`src/rtl/router_fifo_if.sv`:
```
// router_fifo_if: write/read handshake and status bundle of one router output port.
// The slave modport is the FIFO side; the master modport is the synchronizer/client side.
interface router_fifo_if #(
  parameter int DATA_W = 8
);
  logic              we;
  logic              lfd;
  logic [DATA_W-1:0] din;
  logic              re;
  logic [DATA_W-1:0] dout;
  logic              full;
  logic              empty;
  logic              pkt_busy;
  logic              ovf_err;
  logic              udf_err;

  modport master (
    output we, lfd, din, re,
    input  dout, full, empty, pkt_busy, ovf_err, udf_err
  );

  modport slave (
    input  we, lfd, din, re,
    output dout, full, empty, pkt_busy, ovf_err, udf_err
  );
endinterface

```
`src/rtl/router_fifo.sv`:
```
// router_fifo: per-port output buffer of the 1x3 router.
// Each entry stores a data byte plus a header marker (lfd); the packet counter is
// loaded from a header's length field when that header is popped, so pkt_busy
// tells the client that bytes of the current packet are still owed.
// Optional feature: define ROUTER_FIFO_ERR_EN to build sticky overflow/underflow
// flags; otherwise ovf_err/udf_err are tied low.
// The length field is taken from the top six data bits, so DATA_W must be >= 8.
module router_fifo #(
  parameter int DATA_W = 8,
  parameter int DEPTH  = 16,
  parameter int ADDR_W = 4
) (
  input  logic           clk,
  input  logic           rst,
  input  logic           srst,
  router_fifo_if.slave   bus
);

  localparam logic [ADDR_W:0] FULL_CNT = (ADDR_W+1)'(DEPTH);

  logic [DATA_W:0]   mem [DEPTH];
  logic [ADDR_W-1:0] wr_ptr;
  logic [ADDR_W-1:0] rd_ptr;
  logic [ADDR_W:0]   count;
  logic [6:0]        pkt_cnt;
  logic [DATA_W-1:0] dout_q;
  logic [DATA_W:0]   rd_entry;
  logic              clr;
  logic              full;
  logic              empty;
  logic              wr_ok;
  logic              rd_ok;

  // Hard and soft reset produce the same cleared state; either one blocks requests.
  assign clr      = rst || srst;
  assign full     = (count == FULL_CNT);
  assign empty    = (count == '0);
  assign wr_ok    = bus.we && !full && !clr;
  assign rd_ok    = bus.re && !empty && !clr;
  assign rd_entry = mem[rd_ptr];

  assign bus.full     = full;
  assign bus.empty    = empty;
  assign bus.dout     = dout_q;
  assign bus.pkt_busy = (pkt_cnt != 7'd0);

  // Storage array: written on accepted writes only, never cleared by any reset.
  always_ff @(posedge clk) begin
    if (wr_ok) begin
      mem[wr_ptr] <= {bus.lfd, bus.din};
    end
  end

  // Pointers, occupancy, registered read data and packet counter.
  always_ff @(posedge clk) begin
    if (clr) begin
      wr_ptr  <= '0;
      rd_ptr  <= '0;
      count   <= '0;
      pkt_cnt <= '0;
      dout_q  <= '0;
    end else begin
      if (wr_ok) begin
        wr_ptr <= wr_ptr + ADDR_W'(1);
      end
      if (rd_ok) begin
        rd_ptr <= rd_ptr + ADDR_W'(1);
        dout_q <= rd_entry[DATA_W-1:0];
        if (rd_entry[DATA_W]) begin
          // Header length counts payload bytes; one more for the parity byte.
          pkt_cnt <= {1'b0, rd_entry[DATA_W-1:DATA_W-6]} + 7'd1;
        end else if (pkt_cnt != 7'd0) begin
          pkt_cnt <= pkt_cnt - 7'd1;
        end
      end
      case ({wr_ok, rd_ok})
        2'b10:   count <= count + (ADDR_W+1)'(1);
        2'b01:   count <= count - (ADDR_W+1)'(1);
        default: count <= count;
      endcase
    end
  end

`ifdef ROUTER_FIFO_ERR_EN
  logic ovf_q;
  logic udf_q;

  assign bus.ovf_err = ovf_q;
  assign bus.udf_err = udf_q;

  // Sticky error flags: record any attempted write while full or read while empty.
  always_ff @(posedge clk) begin
    if (clr) begin
      ovf_q <= 1'b0;
      udf_q <= 1'b0;
    end else begin
      if (bus.we && full) begin
        ovf_q <= 1'b1;
      end
      if (bus.re && empty) begin
        udf_q <= 1'b1;
      end
    end
  end
`else
  assign bus.ovf_err = 1'b0;
  assign bus.udf_err = 1'b0;
`endif

endmodule

```
`src/flat_wrapper.sv`:
```
// flat-port wrapper written by rule: the top's interface ports become plain ports
module router_fifo_flat 
#(
  parameter int DATA_W = 8,
  parameter int DEPTH  = 16,
  parameter int ADDR_W = 4
)
  (clk, rst, srst, bus_we, bus_lfd, bus_din, bus_re, bus_dout, bus_full, bus_empty, bus_pkt_busy, bus_ovf_err, bus_udf_err);
  router_fifo_if #(.DATA_W(DATA_W)) bus_i ();
  input  logic clk;
  input  logic rst;
  input  logic srst;
  input wire logic [$bits(bus_i.we)-1:0] bus_we;
  input wire logic [$bits(bus_i.lfd)-1:0] bus_lfd;
  input wire logic [$bits(bus_i.din)-1:0] bus_din;
  input wire logic [$bits(bus_i.re)-1:0] bus_re;
  output wire logic [$bits(bus_i.dout)-1:0] bus_dout;
  output wire logic [$bits(bus_i.full)-1:0] bus_full;
  output wire logic [$bits(bus_i.empty)-1:0] bus_empty;
  output wire logic [$bits(bus_i.pkt_busy)-1:0] bus_pkt_busy;
  output wire logic [$bits(bus_i.ovf_err)-1:0] bus_ovf_err;
  output wire logic [$bits(bus_i.udf_err)-1:0] bus_udf_err;
  assign bus_i.we = bus_we;
  assign bus_i.lfd = bus_lfd;
  assign bus_i.din = bus_din;
  assign bus_i.re = bus_re;
  assign bus_dout = bus_i.dout;
  assign bus_full = bus_i.full;
  assign bus_empty = bus_i.empty;
  assign bus_pkt_busy = bus_i.pkt_busy;
  assign bus_ovf_err = bus_i.ovf_err;
  assign bus_udf_err = bus_i.udf_err;
  router_fifo #(.DATA_W(DATA_W), .DEPTH(DEPTH), .ADDR_W(ADDR_W)) u_core (.clk(clk), .rst(rst), .srst(srst), .bus(bus_i));
endmodule
```
`config.mk`:
```
export PLATFORM = asap7
export DESIGN_NAME = router_fifo_flat
export DESIGN_NICKNAME = d
export VERILOG_FILES = /design/src/rtl/router_fifo_if.sv /design/src/rtl/router_fifo.sv /design/src/flat_wrapper.sv
export SDC_FILE = /design/constraint.sdc
export NUM_CORES = 1
export LEC_CHECK = 0
export BUFFER_PORTS_ARGS = -buffer_cell BUFx2_ASAP7_75t_R
export CAP_MARGIN = 20
export CELL_PAD_IN_SITES_DETAIL_PLACEMENT = 2
export CELL_PAD_IN_SITES_GLOBAL_PLACEMENT = 2
export CORE_MARGIN = 2.5
export CORE_UTILIZATION = 25
export CORNER = BC
export CTS_CLUSTER_DIAMETER = 5
export DETAILED_ROUTE_END_ITERATION = 12
export GPL_TIMING_DRIVEN = 0
export PLACE_DENSITY_LB_ADDON = 0.15
export SYNTH_ARGS = -nofsm -noshare
export SYNTH_HDL_FRONTEND = slang
export SYNTH_SLANG_ARGS = --single-unit
```
`constraint.sdc`:
```
# times in ps, capacitances in fF
create_clock -name clk -period 470 [get_ports clk]
set_clock_uncertainty 10 [all_clocks]
set_input_delay 94 -clock clk [delete_from_list [all_inputs] [get_ports clk]]
set_output_delay 94 -clock clk [all_outputs]
set_load 5 [all_outputs]
```
=== Word level (Yosys, flattened, before mapping) ===
Memory sizes are Yosys's and may differ from the RTL's. A register that Yosys moved wholly into a read port is not among the register bits.
Index checks and enable logic that the tools add are counted.

* Equal/unequal tests: 3
* Reductions and logical operators: 13
* Mux-type cells: 7
* Add/subtract/negate cells: 6

{| class="wikitable"
|+ Operator list
! cell !! count
|-
| two-way mux 7 bit || 2
|-
| one-hot mux 5 bit (2 select lines) || 1
|-
| adder 4 x 1 -> 4 bit (second input constant) || 2
|-
| two-way mux 4 bit || 2
|-
| adder 6 x 1 -> 7 bit (second input constant) || 1
|-
| nonzero test 7 bit || 1
|-
| subtractor 7 x 1 -> 7 bit (second input constant) || 1
|-
| adder 5 x 1 -> 5 bit (second input constant) || 1
|-
| == test 5 bit (second input constant) || 1
|-
| zero test 5 bit || 1
|-
| subtractor 5 x 1 -> 5 bit (second input constant) || 1
|-
| logical AND 1 bit || 4
|-
| nonzero test 2 bit || 2
|-
| zero test 1 bit || 3
|-
| == test 2 x 1 -> 1 bit (second input constant) || 1
|-
| == test 2 bit (second input constant) || 1
|-
| two-way mux 1 bit || 2
|-
| AND reduction 2 bit || 1
|-
| logical OR 1 bit || 1
|}

* Input port bits: 14
* Memory bits (writable): 144
* Memories: 1
* Word-level logic and storage cells: 35
* Output and inout port bits: 13
* Register bits: 28

{| class="wikitable"
|+ Memories
! name !! depth !! width !! rd ports !! clocked after Yosys merged registers in !! wr ports !! RTL line !! source
|-
| u_core.mem || 16 || 9 || 1 || 1 || 1 || router_fifo.sv:21 || <nowiki>logic [DATA_W:0] mem [DEPTH];</nowiki>
|}

=== Logic depth before layout (Yosys ltp) ===
* Word-level depth: 6
* Depth in mapped cells: 11
* Gate-level depth less buffers: 10

=== Worst setup path after synthesis ===
No wires, ideal clock.

* Path type: in2reg
* Start point: in bus_re
* End point: reg u_core.count[3]
* Slack: 174.3 ps
* Data required time: 445.0 ps
* Setup time: 15.0 ps
* Stages on the path: 11
* Buffers on the path: 1
* Data arrival time: 270.7 ps
* Cells stage by stage: INVx1 -> AO21x1 -> BUFx2 -> OR3x1 -> MAJx2 -> INVx1 -> FAx1 -> NOR2x1 -> AO22x1 -> XNOR2x2 -> AND2x2

* Cells in the longest elaborated chain, start to end: 4
* Elaborated cells on any way between the ends: 6
* Classes of those cells: eq/ne (2); mux (1); reduce/logical (3)

{| class="wikitable"
|+ Ends and longest elaborated chain
! item !! RTL line !! source
|-
| start, declared || flat_wrapper.sv:16 || <nowiki>input wire logic [$bits(bus_i.re)-1:0] bus_re;</nowiki>
|-
| logical AND 1 bit (*) (2 in series) || router_fifo.sv:39 || <nowiki>assign rd_ok = bus.re && !empty && !clr;</nowiki>
|-
| == test 2 x 1 -> 1 bit or == test 2 bit (tied branches) || router_fifo.sv:76 || <nowiki>case ({wr_ok, rd_ok})</nowiki>
|-
| one-hot mux 5 bit (2 select lines) or nonzero test 2 bit (tied branches) || - ||
|-
| end signal, assigned || router_fifo.sv:77 || <nowiki>2'b10: count <= count + (ADDR_W+1)'(1);</nowiki>
|-
| end signal, assigned || router_fifo.sv:78 || <nowiki>2'b01: count <= count - (ADDR_W+1)'(1);</nowiki>
|-
| end signal, assigned || router_fifo.sv:79 || <nowiki>default: count <= count;</nowiki>
|-
| end, declared || router_fifo.sv:24 || <nowiki>logic [ADDR_W:0] count;</nowiki>
|}

Mark *: on every way between the ends. The rest lies on a longest branch, timed or not.
A chain may end at the register's enable or synchronous reset.

=== Worst setup path in the final report ===
* Start point: reg u_core.pkt_cnt[0]
* End point: out bus_pkt_busy

* Cells in the longest elaborated chain, start to end: 1

{| class="wikitable"
|+ Ends and longest elaborated chain
! item !! RTL line !! source
|-
| start, declared || router_fifo.sv:25 || <nowiki>logic [6:0] pkt_cnt;</nowiki>
|-
| start signal, assigned || router_fifo.sv:71 || <nowiki>pkt_cnt <= {1'b0, rd_entry[DATA_W-1:DATA_W-6]} + 7'd1;</nowiki>
|-
| start signal, assigned || router_fifo.sv:73 || <nowiki>pkt_cnt <= pkt_cnt - 7'd1;</nowiki>
|-
| nonzero test 7 bit || router_fifo.sv:45 || <nowiki>assign bus.pkt_busy = (pkt_cnt != 7'd0);</nowiki>
|-
| end, declared || flat_wrapper.sv:20 || <nowiki>output wire logic [$bits(bus_i.pkt_busy)-1:0] bus_pkt_busy;</nowiki>
|}

No other way between the ends.

==> results.toml <==
[cells_and_area]
n_fill_cell = 2533
diodes = 0
final_layout_size_suffix_gt1_share_pct = 39.5
seq_area_sq_um = 51.3
final_common_cell = "DFFHQNx1"
final_util_pct = 28.4
area.growth.synth_to_final_pct = 11.1
multi_input_area_sq_um = 61.6
final_area_sq_um = 138
fin_nets = 1028
layout_common_cells = "DFFHQNx1 (176), NAND2x1 (160), OA21x2 (129), INVx1 (100), AO21x1 (95)"

[route]
via_per_inst = 7.52
detail-route-antenna-nets = 0
drc = 0
vias = 8934
dr.pass1.iters = 4
wl_per_cell_um = 3.27
postRouteWirelength_um = 3880
drt_iter0_markers = 154

[clock_network]
cts_setup_buffers = 0
cts_buffers = 17
htree_num_levels = 4
cts_tree = "done"
clk_latency_ps = 69
cts_resized = 0
clk_pin_slew_ps = 10
cts_buffer_depth = 2
clock-root-buffer = "BUFx8"
cts_sinks = 176
ctsHoldBuffers = 0

[place]
place_congestion = 0.553
dpl_cell_area_sq_um = 131
io_buffers = 24
dpl.hpwl_um = 2800

[critical_path]
cp-start-kind = "register"
cp-end-kind = "output pin"
ff2ff_path_depth = 7
r2r-end = "u_core.mem[3][5]$_DFFE_PP_"
crit_start = "u_core.pkt_cnt[0]$_SDFFE_PP0P_"
endpoint = "bus_pkt_busy"
crit_fanout = 5
reg2reg_from = "u_core.count[0]$_SDFFE_PP0P_"
crit_type = "register to output pin"
crit_required_ps = 366
rrSetupSlack_ps = 174
arrival_ps = 226

[run]
drv_cap = 0

[logic_synthesis]
yosys.area_share.simple_pct = 19.6
synth_compound_area_share_pct = 28.1
postSynthCellCount = 969
synthAdderAreaFrac_pct = 0.270
synth_comb_area_leader = "compound AO/OA/AOI/OAI gates"
ys_ff_latch = 176
synthXorXnorAreaFrac_pct = 1.57
mappedNetlistArea_sq_um = 124
syn_avg_cell_area_sq_um = 0.128
synth_area_leader_cell = "DFFHQNx1"
ys_top_cells_by_area = "DFFHQNx1 (41%), NAND2x1 (11%), OA21x2 (11%), OA211x2 (7.5%), AO21x1 (6.7%)"
yosysTopAreaCellShare_pct = 41.2
synth.distinct_cells = 41
synth_warnings = 1
yosysSeqAreaShare_pct = 41.2

[grt]
grt_overflow = 0
grt_pass1_vias = 8275
grt_start_max_net_pins = 17
grt_usage_pct = 6.39
grt_first_pass_wirelength_um = 5560

[die]
core_area_sq_um = 487
die_h_um = 27.3
initial_utilization_pct = 25.6
dieWidth_um = 27.3
rows = 81
io_pins = 27
dieArea_sq_um = 746

[hold_path]
worstHoldPathType = "register to register"

[timing]
drv_slew = 0
worst_pin_slew_ps = 74.8
rsz0062_at_grt = "false"
finalCriticalPeriod_ps = 330
post-route-period-util_pct = 70.3
whs_ps = 25.6
clock.fmax_mhz = 3030
setup_tns_ps = 0
slew_headroom_pct = 76.6
hold_violations = 0
setup_viol = 0

[outcome]
outcome = "finished, final reports clean"

[power]
total_power_mw = 1.49
p_leak_nw = 103
peakVddDrop_uv = 3130
p_per_area_nw_per_um2 = 10800
[report_power, final]
| part | internal, mW | total [mW] | switching, mW |
|---|---|---|---|
| clock | 0.419 | 0.675 | 0.255 |
| sequential | 0.600 | 0.615 | 0.0150 |
| combinational | 0.103 | 0.200 | 0.0966 |
[how the worst min path moves through the flow]
stage                                         from                             end  slack (ps)  cells after the start
floorplan           u_core.pkt_cnt[2]$_SDFFE_PP0P_  u_core.pkt_cnt[2]$_SDFFE_PP0P_          24                      1
global placement    u_core.pkt_cnt[2]$_SDFFE_PP0P_  u_core.pkt_cnt[2]$_SDFFE_PP0P_          26                      1
detailed placement  u_core.pkt_cnt[2]$_SDFFE_PP0P_  u_core.pkt_cnt[2]$_SDFFE_PP0P_          25                      1
CTS                 u_core.pkt_cnt[2]$_SDFFE_PP0P_  u_core.pkt_cnt[2]$_SDFFE_PP0P_          26                      1
global route        u_core.pkt_cnt[2]$_SDFFE_PP0P_  u_core.pkt_cnt[2]$_SDFFE_PP0P_          27                      1
finish              u_core.pkt_cnt[2]$_SDFFE_PP0P_  u_core.pkt_cnt[2]$_SDFFE_PP0P_          26                      1
[synthesized netlist by cell type]
cell,n
AO32x1,1
AO21x2,2
OAI22x1,1
AND4x1,19
INVx2,2
AOI22x1,2
XNOR2x2,9
AOI21x1,5
INVx1,100
AO32x2,1
OR2x2,6
BUFx3,18
TIELOx1,1
OA33x2,12
AND3x1,16
OA21x2,129
NAND2x2,8
BUFx4f,5
OA211x2,80
AND5x1,1
XNOR2x1,1
OR5x1,1
BUFx2,41
DFFHQNx1,176
XOR2x1,1
MAJx2,1
OR3x1,16
AO221x1,1
AND3x2,2
AO21x1,95
OAI21x1,2
AND2x2,18
AND3x4,1
BUFx12f,3
BUFx6f,7
NOR2x1,16
NAND2x1,160
AND4x2,3
FAx1,1
AO22x1,4
XOR2x2,1
[area by class of cell]
cell class                 count  share of cell area [%]
timing repair buffer          24                    1.27
inverter                     102                    3.25
buffer                        74                    5.03
tie                            2                  0.0633
tap                          162                    3.42
multi-input combinational    616                    44.6
sequential                   176                    37.1
clock inverter                 6                   0.337
clock buffer                  26                    4.97
[routing by layer]
| metal | track usage (%) | vias to the layer above | routed length (um) | share of wire [%] |
|---|---|---|---|---|
| M1 | - | 3371 | - | - |
| M2 | 15.0 | 5293 | 1800 | 46 |
| M3 | 12.6 | 232 | 1850 | 48 |
| M4 | 2.01 | 38 | 173 | 4.5 |
| M5 | 1.34 | 0 | 66 | 1.7 |
| M6 | 0 | 0 | 0 | 0 |
| M7 | 0 | - | 0 | 0 |
[flip-flops by register name (all words and copies together), names as in the netlist, named ones only]
| signal | count |
|---|---|
| u_core.pkt_cnt | 7 |
| u_core.count | 5 |
| u_core.wr_ptr | 4 |
| u_core.mem | 144 |
| u_core.rd_ptr | 4 |
| u_core.bus.dout | 8 |
[worst max-delay path, cell delays in order (launching register included)]
cell	delay, ps
DFFHQNx1	46
AND3x1	36
AND3x1	31
AND3x1	22
INVx1	8
BUFx2	20
[logic make-up (layout without fill, tap and decap cells)]
logic type	count (synthesis)	after routing
AOI/OAI and AO/OA	335	335
xor gates and xnor gates	12	12
adders and majority gates	2	2
buffers and inverters	176	232
DFF	176	176
other	1	2
and+or+nand+nor	267	267
[metrics by stage]
step | instances | setup WS, ps
final | 1188 | 140
after global routing | 1188 | 127
after CTS | 1188 | 133
after detailed placement | 1156 | 146
after global placement | 1156 | 148
after floorplan | 970 | 174
(Power assumes the default switching activity.)
